### config.mk
export PLATFORM = ihp-sg13g2
export DESIGN_NAME = dma_bus_arbiter_flat
export DESIGN_NICKNAME = d
export VERILOG_FILES = /design/src/rtl/dma_bus_arbiter_if.sv /design/src/rtl/dma_bus_arbiter.sv /design/src/flat_wrapper.sv
export SDC_FILE = /design/constraint.sdc
export NUM_CORES = 1
export LEC_CHECK = 0
export BUFFER_PORTS_ARGS = -buffer_cell sg13g2_buf_2
export CORE_UTILIZATION = 35
export CTS_CLUSTER_DIAMETER = 200
export DETAILED_ROUTE_END_ITERATION = 10
export PLACE_DENSITY = 0.65
export SETUP_SLACK_MARGIN = 0.4
export SLEW_MARGIN = 40
export SYNTH_ARGS = -nofsm -noshare
export SYNTH_HDL_FRONTEND = slang
export SYNTH_SLANG_ARGS = --single-unit
### constraint.sdc
create_clock -name Clk -period 2.1 [get_ports Clk]
set_input_delay 0.42 -clock Clk [delete_from_list [all_inputs] [get_ports Clk]]
set_output_delay 0.42 -clock Clk [all_outputs]
set_load 0.03 [all_outputs]
### src/rtl/dma_bus_arbiter_if.sv
// Requester and memory-command signal bundle for dma_bus_arbiter.
// master = arbiter side, slave = requesters plus memory controller.
interface dma_bus_arbiter_if #(
  parameter int REQUESTERS = 4,
  parameter int ADDR_WIDTH = 28,
  parameter int LEN_WIDTH  = 4
);
  localparam int OWNER_WIDTH = (REQUESTERS > 1) ? $clog2(REQUESTERS) : 1;

  logic [REQUESTERS-1:0]            Req;
  logic [REQUESTERS*ADDR_WIDTH-1:0] ReqAddr;
  logic [REQUESTERS-1:0]            ReqWrite;
  logic [REQUESTERS*LEN_WIDTH-1:0]  ReqLen;
  logic [REQUESTERS-1:0]            Grant;
  logic [OWNER_WIDTH-1:0]           Owner;
  logic                             Busy;
  logic                             MemValid;
  logic                             MemReady;
  logic [ADDR_WIDTH-1:0]            MemAddr;
  logic                             MemWrite;
  logic [LEN_WIDTH-1:0]             MemLen;
  logic                             MemBeat;

  modport master (
    input  Req, ReqAddr, ReqWrite, ReqLen, MemReady, MemBeat,
    output Grant, Owner, Busy, MemValid, MemAddr, MemWrite, MemLen
  );

  modport slave (
    output Req, ReqAddr, ReqWrite, ReqLen, MemReady, MemBeat,
    input  Grant, Owner, Busy, MemValid, MemAddr, MemWrite, MemLen
  );
endinterface

### src/rtl/dma_bus_arbiter.sv
// Burst-level arbiter for the shared DDR command port: priority port 0 with
// anti-starvation limit, round-robin over ports 1..N-1, ownership held per burst.
module dma_bus_arbiter #(
  parameter int REQUESTERS   = 4,
  parameter int ADDR_WIDTH   = 28,
  parameter int LEN_WIDTH    = 4,
  parameter int STARVE_LIMIT = 8
) (
  input  logic               Clk,
  input  logic               Reset_n,
  dma_bus_arbiter_if.master  bus
);
  localparam int unsigned N  = REQUESTERS;
  localparam int          OW = (REQUESTERS > 1) ? $clog2(REQUESTERS) : 1;
  localparam int          SW = $clog2(STARVE_LIMIT + 1);

  typedef enum logic [1:0] {IDLE, ISSUE, BURST} state_t;

  state_t                state, state_next;
  logic [OW-1:0]         owner, rr_ptr, rr_idx, win_idx;
  logic [SW-1:0]         starve_cnt;
  logic [LEN_WIDTH-1:0]  beat_cnt, mem_len, sel_len;
  logic [ADDR_WIDTH-1:0] mem_addr, sel_addr;
  logic                  mem_valid, mem_write, busy, sel_write;
  logic                  any_req, others_req, rr_found, port0_wins;
  logic                  accept, beat_in_burst, last_beat;
  int unsigned           cand;

  assign any_req       = |bus.Req;
  assign others_req    = |bus.Req[REQUESTERS-1:1];
  assign accept        = (state == ISSUE) && mem_valid && bus.MemReady;
  assign beat_in_burst = (state == BURST) && bus.MemBeat;
  assign last_beat     = beat_in_burst && (beat_cnt == '0);

  // Round-robin search over ports 1..N-1 beginning at rr_ptr, wrapping N-1 -> 1.
  always_comb begin
    rr_found = 1'b0;
    rr_idx   = '0;
    cand     = 0;
    for (int unsigned i = 0; i < N - 1; i++) begin
      cand = 32'(rr_ptr) + i;
      if (cand > N - 1) cand = cand - (N - 1);
      if (!rr_found && |(bus.Req & (REQUESTERS'(1) << cand))) begin
        rr_found = 1'b1;
        rr_idx   = OW'(cand);
      end
    end
  end

  // Port 0 also wins when it is the only requester, regardless of the counter.
  assign port0_wins = bus.Req[0] && ((starve_cnt < SW'(STARVE_LIMIT)) || !rr_found);
  assign win_idx    = port0_wins ? '0 : rr_idx;

  always_comb begin
    sel_addr  = '0;
    sel_write = 1'b0;
    sel_len   = '0;
    for (int unsigned i = 0; i < N; i++) begin
      if (OW'(i) == win_idx) begin
        sel_addr  = bus.ReqAddr[i*ADDR_WIDTH +: ADDR_WIDTH];
        sel_write = bus.ReqWrite[i];
        sel_len   = bus.ReqLen[i*LEN_WIDTH +: LEN_WIDTH];
      end
    end
  end

  always_ff @(posedge Clk or negedge Reset_n) begin
    if (!Reset_n) state <= IDLE;
    else          state <= state_next;
  end

  always_comb begin
    state_next = state;
    case (state)
      IDLE:    if (any_req)   state_next = ISSUE;
      ISSUE:   if (accept)    state_next = BURST;
      BURST:   if (last_beat) state_next = IDLE;
      default:                state_next = IDLE;
    endcase
  end

  always_ff @(posedge Clk or negedge Reset_n) begin
    if (!Reset_n) begin
      owner      <= '0;
      mem_valid  <= 1'b0;
      mem_addr   <= '0;
      mem_write  <= 1'b0;
      mem_len    <= '0;
      busy       <= 1'b0;
      beat_cnt   <= '0;
      rr_ptr     <= OW'(1);
      starve_cnt <= '0;
    end else begin
      if (state == IDLE && any_req) begin
        owner     <= win_idx;
        mem_addr  <= sel_addr;
        mem_write <= sel_write;
        mem_len   <= sel_len;
        mem_valid <= 1'b1;
        if (win_idx == '0) begin
          if (!others_req)                          starve_cnt <= '0;
          else if (starve_cnt < SW'(STARVE_LIMIT))  starve_cnt <= starve_cnt + 1'b1;
        end else begin
          starve_cnt <= '0;
          rr_ptr     <= (win_idx == OW'(N - 1)) ? OW'(1) : win_idx + 1'b1;
        end
      end
      if (accept) begin
        mem_valid <= 1'b0;
        busy      <= 1'b1;
        beat_cnt  <= mem_len;
      end
      if (beat_in_burst) begin
        if (beat_cnt == '0) busy     <= 1'b0;
        else                beat_cnt <= beat_cnt - 1'b1;
      end
    end
  end

  assign bus.Grant    = accept ? (REQUESTERS'(1) << owner) : '0;
  assign bus.Owner    = owner;
  assign bus.Busy     = busy;
  assign bus.MemValid = mem_valid;
  assign bus.MemAddr  = mem_addr;
  assign bus.MemWrite = mem_write;
  assign bus.MemLen   = mem_len;
endmodule

### src/flat_wrapper.sv
// flat-port wrapper written by rule: the top's interface ports become plain ports
module dma_bus_arbiter_flat 
#(
  parameter int REQUESTERS   = 4,
  parameter int ADDR_WIDTH   = 28,
  parameter int LEN_WIDTH    = 4,
  parameter int STARVE_LIMIT = 8
)
  (Clk, Reset_n, bus_Req, bus_ReqAddr, bus_ReqWrite, bus_ReqLen, bus_MemReady, bus_MemBeat, bus_Grant, bus_Owner, bus_Busy, bus_MemValid, bus_MemAddr, bus_MemWrite, bus_MemLen);
  dma_bus_arbiter_if #(.REQUESTERS(REQUESTERS), .ADDR_WIDTH(ADDR_WIDTH), .LEN_WIDTH(LEN_WIDTH)) bus_i ();
  input  logic Clk;
  input  logic Reset_n;
  input wire logic [$bits(bus_i.Req)-1:0] bus_Req;
  input wire logic [$bits(bus_i.ReqAddr)-1:0] bus_ReqAddr;
  input wire logic [$bits(bus_i.ReqWrite)-1:0] bus_ReqWrite;
  input wire logic [$bits(bus_i.ReqLen)-1:0] bus_ReqLen;
  input wire logic [$bits(bus_i.MemReady)-1:0] bus_MemReady;
  input wire logic [$bits(bus_i.MemBeat)-1:0] bus_MemBeat;
  output wire logic [$bits(bus_i.Grant)-1:0] bus_Grant;
  output wire logic [$bits(bus_i.Owner)-1:0] bus_Owner;
  output wire logic [$bits(bus_i.Busy)-1:0] bus_Busy;
  output wire logic [$bits(bus_i.MemValid)-1:0] bus_MemValid;
  output wire logic [$bits(bus_i.MemAddr)-1:0] bus_MemAddr;
  output wire logic [$bits(bus_i.MemWrite)-1:0] bus_MemWrite;
  output wire logic [$bits(bus_i.MemLen)-1:0] bus_MemLen;
  assign bus_i.Req = bus_Req;
  assign bus_i.ReqAddr = bus_ReqAddr;
  assign bus_i.ReqWrite = bus_ReqWrite;
  assign bus_i.ReqLen = bus_ReqLen;
  assign bus_i.MemReady = bus_MemReady;
  assign bus_i.MemBeat = bus_MemBeat;
  assign bus_Grant = bus_i.Grant;
  assign bus_Owner = bus_i.Owner;
  assign bus_Busy = bus_i.Busy;
  assign bus_MemValid = bus_i.MemValid;
  assign bus_MemAddr = bus_i.MemAddr;
  assign bus_MemWrite = bus_i.MemWrite;
  assign bus_MemLen = bus_i.MemLen;
  dma_bus_arbiter #(.REQUESTERS(REQUESTERS), .ADDR_WIDTH(ADDR_WIDTH), .LEN_WIDTH(LEN_WIDTH), .STARVE_LIMIT(STARVE_LIMIT)) u_core (.Clk(Clk), .Reset_n(Reset_n), .bus(bus_i));
endmodule
### ihp-sg13g2_excerpts/config.mk
# From ihp-sg13g2/config.mk (excerpt)
# The design's config.mk overrides what is set with ?=.
export DONT_USE_CELLS += \
sg13g2_lgcp_1 \
sg13g2_sighold \
sg13g2_slgcp_1 \
sg13g2_dfrbp_2
export MIN_ROUTING_LAYER    ?= Metal2
export MAX_ROUTING_LAYER    ?= Metal5
### ihp-sg13g2_excerpts/tech.lef
# From ihp-sg13g2/lef/sg13g2_tech.lef (excerpt)
LAYER Metal1
  TYPE ROUTING ;
  DIRECTION HORIZONTAL ;
  PITCH 0.42 ;
  WIDTH 0.16 ;
END Metal1
LAYER Metal2
  TYPE ROUTING ;
  DIRECTION VERTICAL ;
  PITCH 0.48 ;
  WIDTH 0.20 ;
END Metal2
LAYER Metal3
  TYPE ROUTING ;
  DIRECTION HORIZONTAL ;
  PITCH 0.42 ;
  WIDTH 0.20 ;
END Metal3
LAYER Metal4
  TYPE ROUTING ;
  DIRECTION VERTICAL ;
  PITCH 0.48 ;
  WIDTH 0.20 ;
END Metal4
LAYER Metal5
  TYPE ROUTING ;
  DIRECTION HORIZONTAL ;
  PITCH 0.42 ;
  WIDTH 0.20 ;
END Metal5
# From ihp-sg13g2/lef/sg13g2_stdcell.lef (excerpt)
SITE CoreSite
  CLASS CORE ;
  SIZE 0.48 BY 3.78 ;
END CoreSite
### ihp-sg13g2_excerpts/setRC.tcl
# From ihp-sg13g2/setRC.tcl (excerpt)
# Resistance in kohm and capacitance in pF, per um of wire. Final timing uses extracted values instead.
set_layer_rc -layer Metal2 -resistance 2.53519E-03 -capacitance 1.69121E-04
set_layer_rc -layer Metal3 -resistance 1.54329E-03 -capacitance 1.82832E-04
set_layer_rc -layer Metal4 -resistance 6.31424E-04 -capacitance 1.66454E-04
set_layer_rc -layer Metal5 -resistance 6.84051E-04 -capacitance 8.57431E-05
set_wire_rc -signal -resistance 2.07259E-03 -capacitance 1.73072E-04
set_wire_rc -clock -resistance 2.48603E-03 -capacitance 1.44812E-04
### ihp-sg13g2_excerpts/cells.lib
/* An excerpt, not the whole library; the values are those that the flow read. It holds, for a
   selection of cell families, the type with the most total area after synthesis (run 1). It also
   covers part of the worst setup path after layout (run 1). Some of that path's arcs have their
   delay table, in full. Of an arc's conditions, only those that set its delay on the path are kept.
   Everything else is left out. */
/* ihp-sg13g2/lib/sg13g2_stdcell_typ_1p20V_25C.lib */
library (sg13g2_stdcell_typ_1p20V_25C) {
  delay_model : table_lookup;
  capacitive_load_unit (1,pf);
  leakage_power_unit : "1pW";
  time_unit : "1ns";
  voltage_unit : "1V";
  nom_temperature : 25;
  nom_voltage : 1.2;
  operating_conditions (sg13g2_stdcell_typ_1p20V_25C) {
    process : 1;
    temperature : 25;
    voltage : 1.2;
  }
  lu_table_template (TIMING_DELAY_7x7ds1) {
    variable_1 : input_net_transition;
    variable_2 : total_output_net_capacitance;
  }
  cell (sg13g2_a221oi_1) {
    area : 14.5152;
    cell_leakage_power : 157.856;
    pin (Y) {
      direction : "output";
      function : "!((A1*A2)+(B1*B2)+C1)";
      max_capacitance : 0.3;
    }
    pin (A1) {
      direction : "input";
      capacitance : 0.00296655;
      rise_capacitance : 0.00294125;
      fall_capacitance : 0.00299185;
    }
    pin (A2) {
      direction : "input";
      capacitance : 0.00300247;
      rise_capacitance : 0.00305076;
      fall_capacitance : 0.00295419;
    }
    pin (B1) {
      direction : "input";
      capacitance : 0.00292453;
      rise_capacitance : 0.00291621;
      fall_capacitance : 0.00293285;
    }
    pin (B2) {
      direction : "input";
      capacitance : 0.00302059;
      rise_capacitance : 0.00308525;
      fall_capacitance : 0.00295594;
    }
    pin (C1) {
      direction : "input";
      capacitance : 0.0028559;
      rise_capacitance : 0.00293337;
      fall_capacitance : 0.00277843;
    }
  }
  cell (sg13g2_a22oi_1) {
    area : 10.8486;
    pin (Y) {
      direction : "output";
      function : "!((A1*A2)+(B1*B2))";
      max_capacitance : 0.3;
      timing () {
        related_pin : "B2";
        timing_sense : negative_unate;
        timing_type : combinational;
        when : "(A1 * !A2)";
        cell_rise (TIMING_DELAY_7x7ds1) {
          index_1 ("0.0186, 0.0966, 0.174, 0.3294, 0.6408, 1.263, 2.5074");
          index_2 ("0.001, 0.0234, 0.039, 0.0648, 0.108, 0.18, 0.3");
          values ( \
            "0.0488768, 0.181292, 0.271338, 0.41983, 0.66821, 1.08206, 1.77091", \
            "0.0767183, 0.216653, 0.307048, 0.455959, 0.704842, 1.11851, 1.80894", \
            "0.0944001, 0.250369, 0.341671, 0.49049, 0.739276, 1.15394, 1.84245", \
            "0.118289, 0.310258, 0.410019, 0.563008, 0.81227, 1.22599, 1.91567", \
            "0.150558, 0.4019, 0.523683, 0.69707, 0.958837, 1.37604, 2.06512", \
            "0.191179, 0.527392, 0.684325, 0.902302, 1.20882, 1.66016, 2.35871", \
            "0.240286, 0.68933, 0.902984, 1.18863, 1.58235, 2.12844, 2.91052" \
          );
        }
      }
    }
    pin (A1) {
      direction : "input";
      capacitance : 0.00310361;
      rise_capacitance : 0.00308057;
      fall_capacitance : 0.00312665;
    }
    pin (A2) {
      direction : "input";
      capacitance : 0.00309569;
      rise_capacitance : 0.00314706;
      fall_capacitance : 0.00304433;
    }
    pin (B1) {
      direction : "input";
      capacitance : 0.00303787;
      rise_capacitance : 0.00317505;
      fall_capacitance : 0.0029007;
    }
    pin (B2) {
      direction : "input";
      capacitance : 0.00301539;
      rise_capacitance : 0.00307879;
      fall_capacitance : 0.002952;
    }
  }
  cell (sg13g2_buf_8) {
    area : 23.5872;
    cell_leakage_power : 692.69;
    pin (X) {
      direction : "output";
      function : "A";
      max_capacitance : 2.4;
    }
    pin (A) {
      direction : "input";
      capacitance : 0.00856578;
      rise_capacitance : 0.00870885;
      fall_capacitance : 0.00842272;
    }
  }
  cell (sg13g2_dfrbpq_1) {
    area : 48.9888;
    cell_leakage_power : 510.516;
    pin (Q) {
      direction : "output";
      function : "IQ";
      max_capacitance : 0.3;
    }
    pin (CLK) {
      direction : "input";
      capacitance : 0.00276968;
      rise_capacitance : 0.00296935;
      fall_capacitance : 0.00253673;
    }
    pin (D) {
      direction : "input";
      capacitance : 0.00141962;
      rise_capacitance : 0.00140953;
      fall_capacitance : 0.00142972;
    }
    pin (RESET_B) {
      direction : "input";
      capacitance : 0.00508666;
      rise_capacitance : 0.00509659;
      fall_capacitance : 0.00507838;
    }
    ff (IQ,IQN) {
      clear : "RESET_B'";
      clocked_on : "CLK";
      next_state : "D";
    }
  }
  cell (sg13g2_nand2b_1) {
    area : 9.072;
    pin (Y) {
      direction : "output";
      function : "!(!A_N*B)";
      max_capacitance : 0.3;
      timing () {
        related_pin : "B";
        timing_sense : negative_unate;
        timing_type : combinational;
        cell_fall (TIMING_DELAY_7x7ds1) {
          index_1 ("0.0186, 0.0966, 0.174, 0.3294, 0.6408, 1.263, 2.5074");
          index_2 ("0.001, 0.0234, 0.039, 0.0648, 0.108, 0.18, 0.3");
          values ( \
            "0.0378554, 0.132506, 0.196462, 0.302053, 0.478916, 0.773413, 1.26427", \
            "0.0611691, 0.167966, 0.232847, 0.338875, 0.515902, 0.81089, 1.30158", \
            "0.0754259, 0.198831, 0.266945, 0.37446, 0.551809, 0.846785, 1.33795", \
            "0.0940075, 0.24977, 0.326231, 0.441276, 0.622631, 0.918241, 1.40941", \
            "0.118875, 0.329258, 0.423382, 0.556032, 0.754215, 1.0608, 1.55492", \
            "0.15409, 0.447406, 0.570418, 0.737968, 0.97323, 1.31611, 1.83709", \
            "0.205912, 0.609021, 0.783527, 1.00924, 1.31097, 1.72908, 2.32408" \
          );
        }
      }
    }
    pin (A_N) {
      direction : "input";
      capacitance : 0.00224218;
      rise_capacitance : 0.0022721;
      fall_capacitance : 0.00221226;
    }
    pin (B) {
      direction : "input";
      capacitance : 0.00302537;
      rise_capacitance : 0.00314371;
      fall_capacitance : 0.00290704;
    }
  }
  cell (sg13g2_o21ai_1) {
    area : 9.072;
    cell_leakage_power : 126.64;
    pin (Y) {
      direction : "output";
      function : "!((A1+A2)*B1)";
      max_capacitance : 0.3;
    }
    pin (A1) {
      direction : "input";
      capacitance : 0.00337155;
      rise_capacitance : 0.00346418;
      fall_capacitance : 0.00327892;
    }
    pin (A2) {
      direction : "input";
      capacitance : 0.0033406;
      rise_capacitance : 0.00352754;
      fall_capacitance : 0.00315366;
    }
    pin (B1) {
      direction : "input";
      capacitance : 0.00320963;
      rise_capacitance : 0.00329962;
      fall_capacitance : 0.00311964;
    }
  }
}
======== The excerpt's cells in the synthesized netlist (run 1) ========
cells by type
  library cell                   count  total area (sq um)
  dfrbpq_1                       49     2400.5
  buf_8                          23     542.5
  a221oi_1                       36     522.5
  o21ai_1                        50     453.6
  a22oi_1                        36     390.5
  nand2b_1                       3      27.2
  types not in the excerpt (23)  220    1946.9
  total                          417    6283.7

======== Worst setup path after layout (run 1), arc by arc ========
With extracted wires. A load is pins plus wire; the timer also models wire resistance, so a delay can differ from the table's value at that load.
launch
  path kind ............................... input-to-reg
  input arrival ........................... 0.4200 ns
arc by arc
  library cell  timing arc  edge in and out  wire delay to the input (ns)  input transition (ns)  load capacitance (pF)  cell delay (ns)
  buf_2         A -> X      rise -> rise     0.0000                        0.0001                 0.0068                 0.0560
  buf_1         A -> X      rise -> rise     0.0001                        0.0246                 0.0408                 0.1662
  nand2b_1      B -> Y      rise -> fall     0.0004                        0.1710                 0.0052                 0.0980
  a22oi_1       B2 -> Y     fall -> rise     0.0000                        0.0591                 0.0106                 0.1216
  buf_1         A -> X      rise -> rise     0.0002                        0.1267                 0.0426                 0.2105
  buf_1         A -> X      rise -> rise     0.0014                        0.1788                 0.0119                 0.1373
  buf_1         A -> X      rise -> rise     0.0001                        0.0603                 0.0339                 0.1625
  and3_1        C -> X      rise -> rise     0.0006                        0.1438                 0.0059                 0.1614
  o21ai_1       A1 -> Y     rise -> fall     0.0001                        0.0435                 0.0042                 0.0686
  a22oi_1       B2 -> Y     fall -> rise     0.0000                        0.0588                 0.0034                 0.0775
end of the path
  arrival time ............................ 1.6826 ns
  data required time ...................... 2.1989 ns
  path slack .............................. 0.5164 ns

==> results of run 1 <==
## power groups by stage
stage               clock network, uW  logic (uW)  registers [uW]
floorplan                           0        1240            2360
global placement                    0        1940            2100
detailed placement                  0        1980            2100
CTS                               402        1980            2090
global route                      439        2180            2130
finish                            389        1990            2090
## critical path, delay by kind of cell
kind,cells,cell delay [ns]
AND/OR/NAND/NOR,2,0.26
AO/OA/AOI/OAI,3,0.27
buffers and inverters,5,0.74
## layer usage
metal | wire (um) | track usage [%] | vias up
Metal1 | - | - | 1969
Metal2 | 9530 | 20.8 | 1696
Metal3 | 8010 | 13.2 | 120
Metal4 | 470 | 0 | 0
Metal5 | 0 | 0 | -
## what timing repair did
action | 4_1_cts | 5_1_grt
setup endpoints to repair | 0 | 2
endpoints found under the hold margin | 0 | 0
hold buffers | 0 | 0
resized for setup | 0 | 1
## area by class of cell
cell class / instances / area (um^2)
multi-input cells: 252 / 2730
inverters: 78 / 426
clock inverters: 7 / 38.1
fillers: 1148 / 9820
repair buffers: 244 / 2110
flip-flops and latches: 49 / 2400
clock buffers: 9 / 131
## through the flow
stage,util [%],instances,hold slack [ns]
3_3_place_gp,43.4,623,0.285
3_5_place_dp,43.4,623,0.290
6_report,44.4,639,0.303
4_1_cts,44.3,639,0.305
5_1_grt,44.4,639,0.320
2_1_floorplan,-,417,0.284
## state kept, by name, indices dropped and copies added (netlist names)
register             count
u_core.bus.MemValid      1
u_core.bus.Busy          1
u_core.bus.MemAddr      28
u_core.bus.MemLen        4
u_core.bus.Owner         2
u_core.bus.MemWrite      1
u_core.state             2
u_core.beat_cnt          4
u_core.starve_cnt        4
u_core.rr_ptr            2
## how the worst max path moves through the flow
stage | start | to | slack (ns)
after detailed placement | bus_Req[0] | u_core.bus.MemAddr[8] | 0.28
final | bus_Req[1] | u_core.bus.MemAddr[8] | 0.52
after global placement | bus_Req[0] | u_core.bus.MemAddr[9] | 0.34
after CTS | bus_Req[0] | u_core.bus.MemAddr[8] | 0.52
after global routing | bus_Req[1] | u_core.bus.MemAddr[8] | 0.41
after floorplan | bus_MemReady | bus_Grant[0] | 0.59
## cell usage in the layout (no fill, tap or decap), drive strengths merged, types with 4 or more instances in the layout
| master | synthesis | final |
|---|---|---|
| nor3 | 6 | 6 |
| inv | 78 | 85 |
| dfrbpq | 49 | 49 |
| a22oi | 36 | 36 |
| buf | 38 | 253 |
| nand2b | 4 | 4 |
| nor2 | 6 | 6 |
| nor2b | 4 | 4 |
| a221oi | 36 | 36 |
| and3 | 35 | 35 |
| nand2 | 10 | 10 |
| nor4 | 5 | 5 |
| and2 | 5 | 5 |
| o21ai | 50 | 50 |
| a21oi | 41 | 41 |
| nand3 | 4 | 4 |
## logic make-up (layout without fill, tap and decap cells)
group	after synthesis	after routing	share of synthesized area, %
AOI/OAI and AO/OA	166	166	28.3
buffers and inverters	116	338	18.6
and+or+nand+nor	85	85	14.7
DFF	49	49	38.2
muxes	1	1	0.289
==> metrics.md, run 1 <==
| Metric | Value |
|---|---|
| Status | completed |
| Post-synth top cells | inv_1, o21ai_1, dfrbpq_1 |
| Skew-Pair Late Insertion Delay | 0.23 ns |
| Synth top area cells | dfrbpq_1, buf_8, a221oi_1 |
| Final worst slack | 0.516 ns |
| Critical path required time | 2.20 ns |
| CP Class | in2reg |
| CP max FO | 8 |
| Final worst path period share | 75.4% |
| Setup TNS | 0 ns |
| TritonCTS clock tree | built |
| Vias in the first global route | 3989 |
| Overall power | 4470 uW |
| Crit start category | input pin |
| Worst-margin pin slew | 0.300 ns |
| WL per Instance | 28.2 um |
| CP Cell Sequence | buf_2 > buf_1 > nand2b_1 > a22oi_1 > buf_1 > buf_1 > buf_1 > and3_1 > o21ai_1 > a22oi_1 |
| Most frequent cell after synthesis | inv_1 |
| Final net count | 774 |
| Die width | 169 um |
| Total Routing Usage GR | 8.29% |
| Most used cell, CP | buf_1 |
| First-pass GRT wire length | 26900 um |
| Htree depth | 3 |
| Post-route cell area | 7830 um^2 |
| Hpwl dp | 15300 um |
| Tapcells | 0 |
| Postcts setup bufs | 0 |
| Synth Cell Area | 6290 um^2 |
| Critical path's slowest cell | buf_1 |
| Final wirelength | 18000 um |
| Reg2reg setup slack | 0.53 ns |
| Final GP Congestion | 0.572 |
| Power per cell area | 570 nW/um^2 |
| Hold path startpoint | u_core.bus.MemAddr[0] |
| Io pins | 181 |
| # diodes | 0 |
| Die Y | 169 um |
| Power share of the clock group | 8.7% |
| Place WS | 0.279 ns |
| Share of power burned in registers | 46.8% |
| Main synth FF type | dfrbpq_1 |
| Cell Area, Placed | 7660 um^2 |
| RSZ-0062 raised after global routing | false |
| Via count | 3785 |
| Register-to-Register Path Depth | 7 |
| Max VDD drop | 3550 uV |
| Worst Hold End | u_core.bus.MemAddr[0] |
| Starting Density | 35.6% |
| Share of layout cells above drive strength 1 | 31.5% |
| R2r endpoint | u_core.bus.MemAddr[18] |
| CP peak stage delay | 0.21 ns |
| Iteration count of the initial detailed-routing pass | 4 |
| Rel. slew slack | 88.0% |
| Worst hold stages | 2 |
| Comb power frac | 44.5% |
| Count of final hold-check violations | 0 |
| Final max-slew violation count | 0 |
| Switch share | 37.2% |
| Post-route ant nets | 0 |
| Min-delay worst type | reg2reg |
| Total CTS buffers | 9 |
| Number of clock sinks | 49 |
| CP Data Arrival Time | 1.68 ns |
| DR iter-0 viols | 203 |
| Leading area contributor after synthesis | dfrbpq_1 |
| Clock root buffer | buf_4 |
| Initial antenna violation count | 0 |
| Int Pwr | 2800 uW |
| Rows | 35 |
| Via density | 5.92 |
| Min Tclk post-route | 1.58 ns |
| Clock skew | 0.00570 ns |
| Largest net degree at the start of global routing | 9 |
| Die area | 28600 um^2 |
| Sw Pwr | 1660 uW |
| Max-fanout violation count | 0 |
| Ys Warns | 1 |
| Grt ovf | 0 |
| Core area | 17700 um^2 |
| DRC viols | 0 |
| Clock tree buffer depth | 2 |
| Final Setup Violations | 0 |
| Port Buffers | 180 |
| Worst r2r src | u_core.rr_ptr[0] |
| Share of the synthesized area in the top cell type | 38.2% |
| Synth unique cells | 29 |
| Synthesized Nets | 557 |
| Achievable Freq | 631 MHz |
| Worst-path clk slew | 0.05 ns |
| Leak | 0.643 uW |
| CP endpoint kind | flop |
| Syn avg cell area | 15.1 um^2 |
| Synthesized instance count | 417 |
| Max Cap Viol | 0 |
| Area Overhead vs Synth | 24.7% |
| Register bit count reported by yosys | 49 |
| Seq/Total Area, Yosys | 38.2% |
(Power assumes the default switching activity.)
==> run 2, diff against run 1 <==
- PLACE_DENSITY: 0.65 -> 0.68
- clock period: 2.1 -> 1.3 ns (I/O delays scaled with it)
==> run 2 against run 1 <==
Setup slack got worse by 0.51 ns. Sequential power rose by 63%. Highest routed layer unchanged. Hold slack got worse by 0.055 ns. Global-route usage rose by 0.26 points. Total power rose by 96%. Sequential share of layout area fell by 5.5 points. Via count rose by 7.2%. Routed wire length rose by 5.5%. Critical path depth fell by 1. Design area rose by 23%.
==> metrics.md, run 2 (synthesized netlist as in run 1, its figures left out) <==
| Metric | Value |
|---|---|
| Placed Cells | 641 (was 623) |
| Post-route cell area | 9630 um^2 (was 7830 um^2) |
| Clock tree buffer depth | 2 (unchanged) |
| WL per Instance | 27.2 um (was 28.2 um) |
| WP buf/inv | 5 (unchanged) |
| CP peak stage delay | 0.23 ns (was 0.21 ns) |
| Layout fillers | 1000 (was 1148) |
| Tapcells | 0 (unchanged) |
| Worst-path clk slew | 0.05 ns (about the same) |
| Vias in the first global route | 4065 (was 3989) |
| DR iter-0 viols | 244 (was 203) |
| Rel. slew slack | 90.2% (was 88.0%) |
| CP delay by family, top | buffers and inverters (unchanged) |
| Via count | 4057 (was 3785) |
| Max-fanout violation count | 0 (unchanged) |
| Core area | 17700 um^2 (unchanged) |
| Max reg flops | 28 (unchanged) |
| Via density | 5.81 (was 5.92) |
| Achievable Freq | 774 MHz |
| Leading cell type in the layout, fill and taps excluded | buf_2 (unchanged) |
| # diodes | 0 (unchanged) |
| Share of layout cells above drive strength 1 | 44.1% (was 31.5%) |
| Leak | 0.587 uW (was 0.643 uW) |
| Skew-Pair Late Insertion Delay | 0.24 ns (was 0.23 ns) |
| Final Setup Violations | 0 (unchanged) |
| Crit start category | flop (was input pin) |
| Hpwl dp | 14900 um (was 15300 um) |
| Finished Core Util | 54.5% (was 44.4%) |
| Iteration count of the initial detailed-routing pass | 4 (unchanged) |
| First-pass GRT wire length | 27900 um (was 26900 um) |
| Worst-margin pin slew | 0.247 ns (was 0.300 ns) |
| Reg2reg setup slack | 0.007 ns (was 0.53 ns) |
| Die width | 169 um (unchanged) |
| Initial antenna violation count | 0 (unchanged) |
| Count of final hold-check violations | 0 (unchanged) |
| CP Class | reg2reg (was in2reg) |
| RSZ-0062 raised after global routing | true (was false) |
| Area Overhead vs Synth | 53.2% (was 24.7%) |
| Power per cell area | 910 nW/um^2 (was 570 nW/um^2) |
| DRC viols | 0 (unchanged) |
| Max VDD drop | 10100 uV (was 3550 uV) |
| TritonCTS clock tree | built (unchanged) |
| Die area | 28600 um^2 (unchanged) |
| Port Buffers | 180 (unchanged) |
| Critical path required time | 1.40 ns (was 2.20 ns) |
| Io pins | 181 (unchanged) |
| Most frequent cells in the layout | buf_2, inv_1, o21ai_1 (was buf_2, inv_1, buf_1) |
| Critical path's slowest cell | dfrbpq_2 (was buf_1) |
| Final worst path period share | 99.4% |
| Clock skew | 0.00556 ns (was 0.00570 ns) |
| Final wirelength | 19000 um (was 18000 um) |
| Final net count | 833 (was 774) |
| Grt ovf | 0 (unchanged) |
| Htree depth | 3 (unchanged) |
| Post-Layout Cell Count | 698 (was 639) |
| Starting Density | 35.6% (unchanged) |
| Final GP Congestion | 0.569 (was 0.572) |
| Cell Area, Placed | 8270 um^2 (was 7660 um^2) |
| Min-delay worst type | in2reg (was reg2reg) |
| Final max-slew violation count | 0 (unchanged) |
| Post-route ant nets | 0 (unchanged) |
| Total Routing Usage GR | 8.55% (was 8.29%) |
| Status | completed (unchanged) |
| Clock root buffer | buf_4 (unchanged) |
| CP Data Arrival Time | 1.39 ns (was 1.68 ns) |
| CP max FO | 6 (was 8) |
| Max Cap Viol | 0 (unchanged) |
| Min Tclk post-route | 1.29 ns |
| Die Y | 169 um (unchanged) |
| CP Cell Sequence | buf_1 > mux2_1 > a221oi_1 > buf_2 > buf_2 > buf_8 > buf_8 > a221oi_1 > a22oi_1 (was buf_2 > buf_1 > nand2b_1 > a22oi_1 > buf_1 > buf_1 > buf_1 > and3_1 > o21ai_1 > a22oi_1) |
| CP endpoint kind | flop (unchanged) |
| Total CTS buffers | 9 (unchanged) |
| Rows | 35 (unchanged) |
| Number of clock sinks | 49 (unchanged) |
| Largest net degree at the start of global routing | 9 (unchanged) |
==> run 2: cell type report <==
class | count | area (um^2) | share of cell area, %
Sequential cell | 49 | 2420 | 25.1
Inverter | 78 | 432 | 4.49
Clock inverter | 7 | 38.1 | 0.396
Timing Repair Buffer | 303 | 3750 | 39.0
Multi-Input combinational cell | 252 | 2860 | 29.7
Clock buffer | 9 | 131 | 1.36
==> run 2: worst paths after layout <==
check	startpoint	end	cells past startpoint
setup / recovery	u_core.rr_ptr[1]	u_core.bus.MemAddr[19]	9
hold / removal	bus_ReqAddr[12]	u_core.bus.MemAddr[12]	3
setup reg to reg	u_core.rr_ptr[1]	u_core.bus.MemAddr[19]	9
hold reg to reg	u_core.bus.MemAddr[26]	u_core.bus.MemAddr[26]	2
max in group asynchronous	Reset_n	u_core.bus.MemAddr[7]	3
min in group asynchronous	Reset_n	u_core.rr_ptr[0]	1
==> run 2: repair_timing <==
action	CTS	global route
pin swaps	50	75
setup endpoints to repair	49	56
setup buffers	22	19
hold buffers	0	0
resized for setup	43	69
==> run 2: worst register-to-register path, stage by stage, from the launching register on <==
cell and delay (ns):
dfrbpq_2 0.23, buf_1 0.09, mux2_1 0.16, a221oi_1 0.14, buf_2 0.13, buf_2 0.08
buf_8 0.08, buf_8 0.07, a221oi_1 0.06, a22oi_1 0.11
==> run 2: metal layers <==
metal | wire [um] | global-route usage, %
Metal5 | 0 | 0
Metal4 | 378 | 0
Metal3 | 7960 | 12.8
Metal2 | 10700 | 22.6
==> run 2: power breakdown <==
| group | switching (uW) | total, uW | internal [uW] |
|---|---|---|---|
| Clock | 369 | 642 | 272 |
| Combinational | 2300 | 4720 | 2420 |
| Sequential | 340 | 3400 | 3060 |
| Total | 3010 | 8760 | 5760 |
==> run 2: stage by stage <==
stage	TNS [ns]	worst slack, ns	total power [uW]	hold WS [ns]
2_1_floorplan	0	0.112	5910	0.284
3_3_place_gp	-1.62	-0.0757	7060	0.286
3_5_place_dp	-2.33	-0.107	7190	0.291
4_1_cts	0	0.00297	8180	0.238
5_1_grt	-0.706	-0.0608	9250	0.231
6_report	0	0.00746	8760	0.248
==> run 3, diff against run 2 <==
- CORE_MARGIN: not set -> 20
- GPL_ROUTABILITY_DRIVEN: not set -> 1
==> run 3 against run 2 <==
Sequential power hardly changed. Sequential share of layout area rose by 1.1 points. Largest power group unchanged. Register-to-register slack improved by 0.03 ns. Combinational power is 6.8% lower. Clock skew is essentially flat. Critical endpoint is now u_core.bus.MemAddr[16]. Sequential cell count unchanged.
==> metrics.md, run 3 (synthesized netlist as in run 1, its figures left out) <==
| Metric | Value |
|---|---|
| Status | completed (unchanged) |
| Leak | 0.563 uW (was 0.587 uW) |
| Core area | 17100 um^2 (was 17700 um^2) |
| Vias in the first global route | 4122 (was 4065) |
| Worst-margin pin slew | 0.236 ns (was 0.247 ns) |
| Routing usage on Metal3 | 12.6% (was 12.8%) |
| Final net count | 835 (was 833) |
| Total CTS buffers | 9 (unchanged) |
| # hold bufs at CTS | 0 (unchanged) |
| Max VDD drop | 17300 uV (was 10100 uV) |
| Post-route ant nets | 0 (unchanged) |
| Final GP Congestion | 0.602 (was 0.569) |
| WL per Instance | 27.8 um (was 27.2 um) |
| Achievable Freq | 792 MHz (was 774 MHz) |
| Layout fillers | 1009 (was 1000) |
| Largest net degree at the start of global routing | 9 (unchanged) |
| Crit start category | flop (unchanged) |
| Via density | 5.80 (was 5.81) |
| Initial antenna violation count | 0 (unchanged) |
| Clock tree buffer depth | 2 (unchanged) |
| CP max FO | 7 (was 6) |
| CP endpoint | u_core.bus.MemAddr[16] (was u_core.bus.MemAddr[19]) |
| Rows | 34 (was 35) |
| Grt ovf | 0 (unchanged) |
| Clock skew | 0.00562 ns (was 0.00556 ns) |
| Count of final hold-check violations | 0 (unchanged) |
| Storage element area | 2420 um^2 (about the same) |
| Die width | 174 um (was 169 um) |
| Worst r2r src | u_core.rr_ptr[0] (was u_core.rr_ptr[1]) |
| Power per cell area | 916 nW/um^2 (was 910 nW/um^2) |
| Via count | 4058 (was 4057) |
| Post-route cell area | 9210 um^2 (was 9630 um^2) |
| Total Routing Usage GR | 8.41% (was 8.55%) |
| DR iter-0 viols | 203 (was 244) |
| Layer with the highest usage | Metal2 (unchanged) |
| Final wirelength | 19400 um (was 19000 um) |
| GRT Metal2 Usage | 22.1% (was 22.6%) |
| TritonCTS clock tree | built (unchanged) |
| DRC viols | 0 (unchanged) |
| Iteration count of the initial detailed-routing pass | 4 (unchanged) |
| Area of the multi-input gates | 2850 um^2 (was 2860 um^2) |
| Tapcells | 0 (unchanged) |
| Worst setup startpoint | u_core.rr_ptr[0] (was u_core.rr_ptr[1]) |
| RSZ-0062 raised after global routing | true (unchanged) |
| Starting Density | 36.6% (was 35.6%) |
| Port Buffers | 180 (unchanged) |
| CP endpoint kind | flop (unchanged) |
| Max-fanout violation count | 0 (unchanged) |
| Max reg flops | 28 (unchanged) |
| Final max-slew violation count | 0 (unchanged) |
| Hpwl dp | 15700 um (was 14900 um) |
| Critical path required time | 1.41 ns (was 1.40 ns) |
| Max Cap Viol | 0 (unchanged) |
| WL Metal3 | 8360 um (was 7960 um) |
| Io pins | 181 (unchanged) |
| Die Y | 174 um (was 169 um) |
| Share of layout cells above drive strength 1 | 42.1% (was 44.1%) |
| Leading cell type in the layout, fill and taps excluded | buf_2 (unchanged) |
| Worst-path clk slew | 0.05 ns (about the same) |
| Wl on Metal2 | 10500 um (was 10700 um) |
| Cell Area, Placed | 8220 um^2 (was 8270 um^2) |
| Skew-Pair Late Insertion Delay | 0.24 ns (about the same) |
| CP Class | reg2reg (unchanged) |
| Clock root buffer | buf_4 (unchanged) |
| Min-delay worst type | in2reg (unchanged) |
| Rel. slew slack | 90.6% (was 90.2%) |
| Area Overhead vs Synth | 46.5% (was 53.2%) |
| Number of clock sinks | 49 (unchanged) |
| R2r endpoint | u_core.bus.MemAddr[16] (was u_core.bus.MemAddr[19]) |
| Most frequent cells in the layout | buf_2, inv_1, buf_1 (was buf_2, inv_1, o21ai_1) |
| Die area | 30300 um^2 (was 28600 um^2) |
| # diodes | 0 (unchanged) |
| Register-to-Register Path Depth | 7 (was 9) |
| Final Setup Violations | 0 (unchanged) |
| Metal4 wire length | 587 um (was 378 um) |
| Final worst path period share | 97.1% (was 99.4%) |
| Reg2reg setup slack | 0.04 ns (was 0.007 ns) |
| Overall power | 8430 uW (was 8760 uW) |
| Min Tclk post-route | 1.26 ns (was 1.29 ns) |
| Metal4 Usage GRT | 0.0595% (was 0%) |
| CP Data Arrival Time | 1.37 ns (was 1.39 ns) |
| Htree depth | 3 (unchanged) |
| First-pass GRT wire length | 29000 um (was 27900 um) |
## run 3: changes by cell type in the layout (fill, tap and decap cells not counted), sizes merged
cell | previous run | this run
buf | 312 | 314
## run 3: area by class of cell
| class | count | area share (%) |
|---|---|---|
| Clock buffer | 9 | 1.42 |
| Inverter | 78 | 4.71 |
| Sequential cell | 49 | 26.2 |
| Timing Repair Buffer | 305 | 36.3 |
| Multi-Input combinational cell | 252 | 30.9 |
| Clock inverter | 7 | 0.414 |
## run 3: repair_timing
action / CTS / global route
setup buffers: 26 / 6
gates resized for setup: 56 / 30
endpoints found under the setup margin: 49 / 57
pin swaps: 54 / 23
## run 3: how the worst min path moves through the flow
stage | startpoint | endpoint | slack [ns] | cells after the start
final | bus_ReqAddr[13] | u_core.bus.MemAddr[13] | 0.25 | 3
after global routing | bus_ReqAddr[2] | u_core.bus.MemAddr[2] | 0.23 | 3
after CTS | bus_ReqAddr[38] | u_core.bus.MemAddr[10] | 0.23 | 3
after detailed placement | u_core.bus.MemAddr[24] | u_core.bus.MemAddr[24] | 0.29 | 2
after global placement | u_core.bus.MemWrite | u_core.bus.MemWrite | 0.29 | 2
after floorplan | u_core.starve_cnt[2] | u_core.starve_cnt[2] | 0.28 | 2
## run 3: critical path: stages (launching register included)
cell,delay (ns)
dfrbpq_2,0.23
nor2b_2,0.13
o21ai_1,0.09
a221oi_1,0.21
buf_4,0.21
buf_1,0.09
a221oi_1,0.08
a22oi_1,0.10
## run 3: power by group
| group | internal, uW | switching, uW | total, uW |
|---|---|---|---|
| registers | 3060 | 333 | 3390 |
| clock network | 272 | 369 | 641 |
| logic | 2150 | 2260 | 4400 |
| total | 5480 | 2960 | 8430 |
## run 3: layer usage
layer / vias up / part of all wire, %
Metal5: - / 0
Metal4: 0 / 3.0
Metal3: 112 / 43
Metal2: 1846 / 54
Metal1: 2100 / -
## run 3: through the flow
step | cells | setup TNS [ns] | hold WS (ns) | worst slack [ns] | utilization [%]
after floorplan | 417 | 0 | 0.284 | 0.112 | -
after detailed placement | 652 | -2.52 | 0.288 | -0.149 | 48.0
final | 700 | 0 | 0.250 | 0.0378 | 53.7
after CTS | 694 | 0 | 0.231 | 0.0491 | 52.1
after global routing | 700 | -0.717 | 0.227 | -0.0605 | 53.7
after global placement | 650 | -0.753 | 0.285 | -0.0388 | 47.9
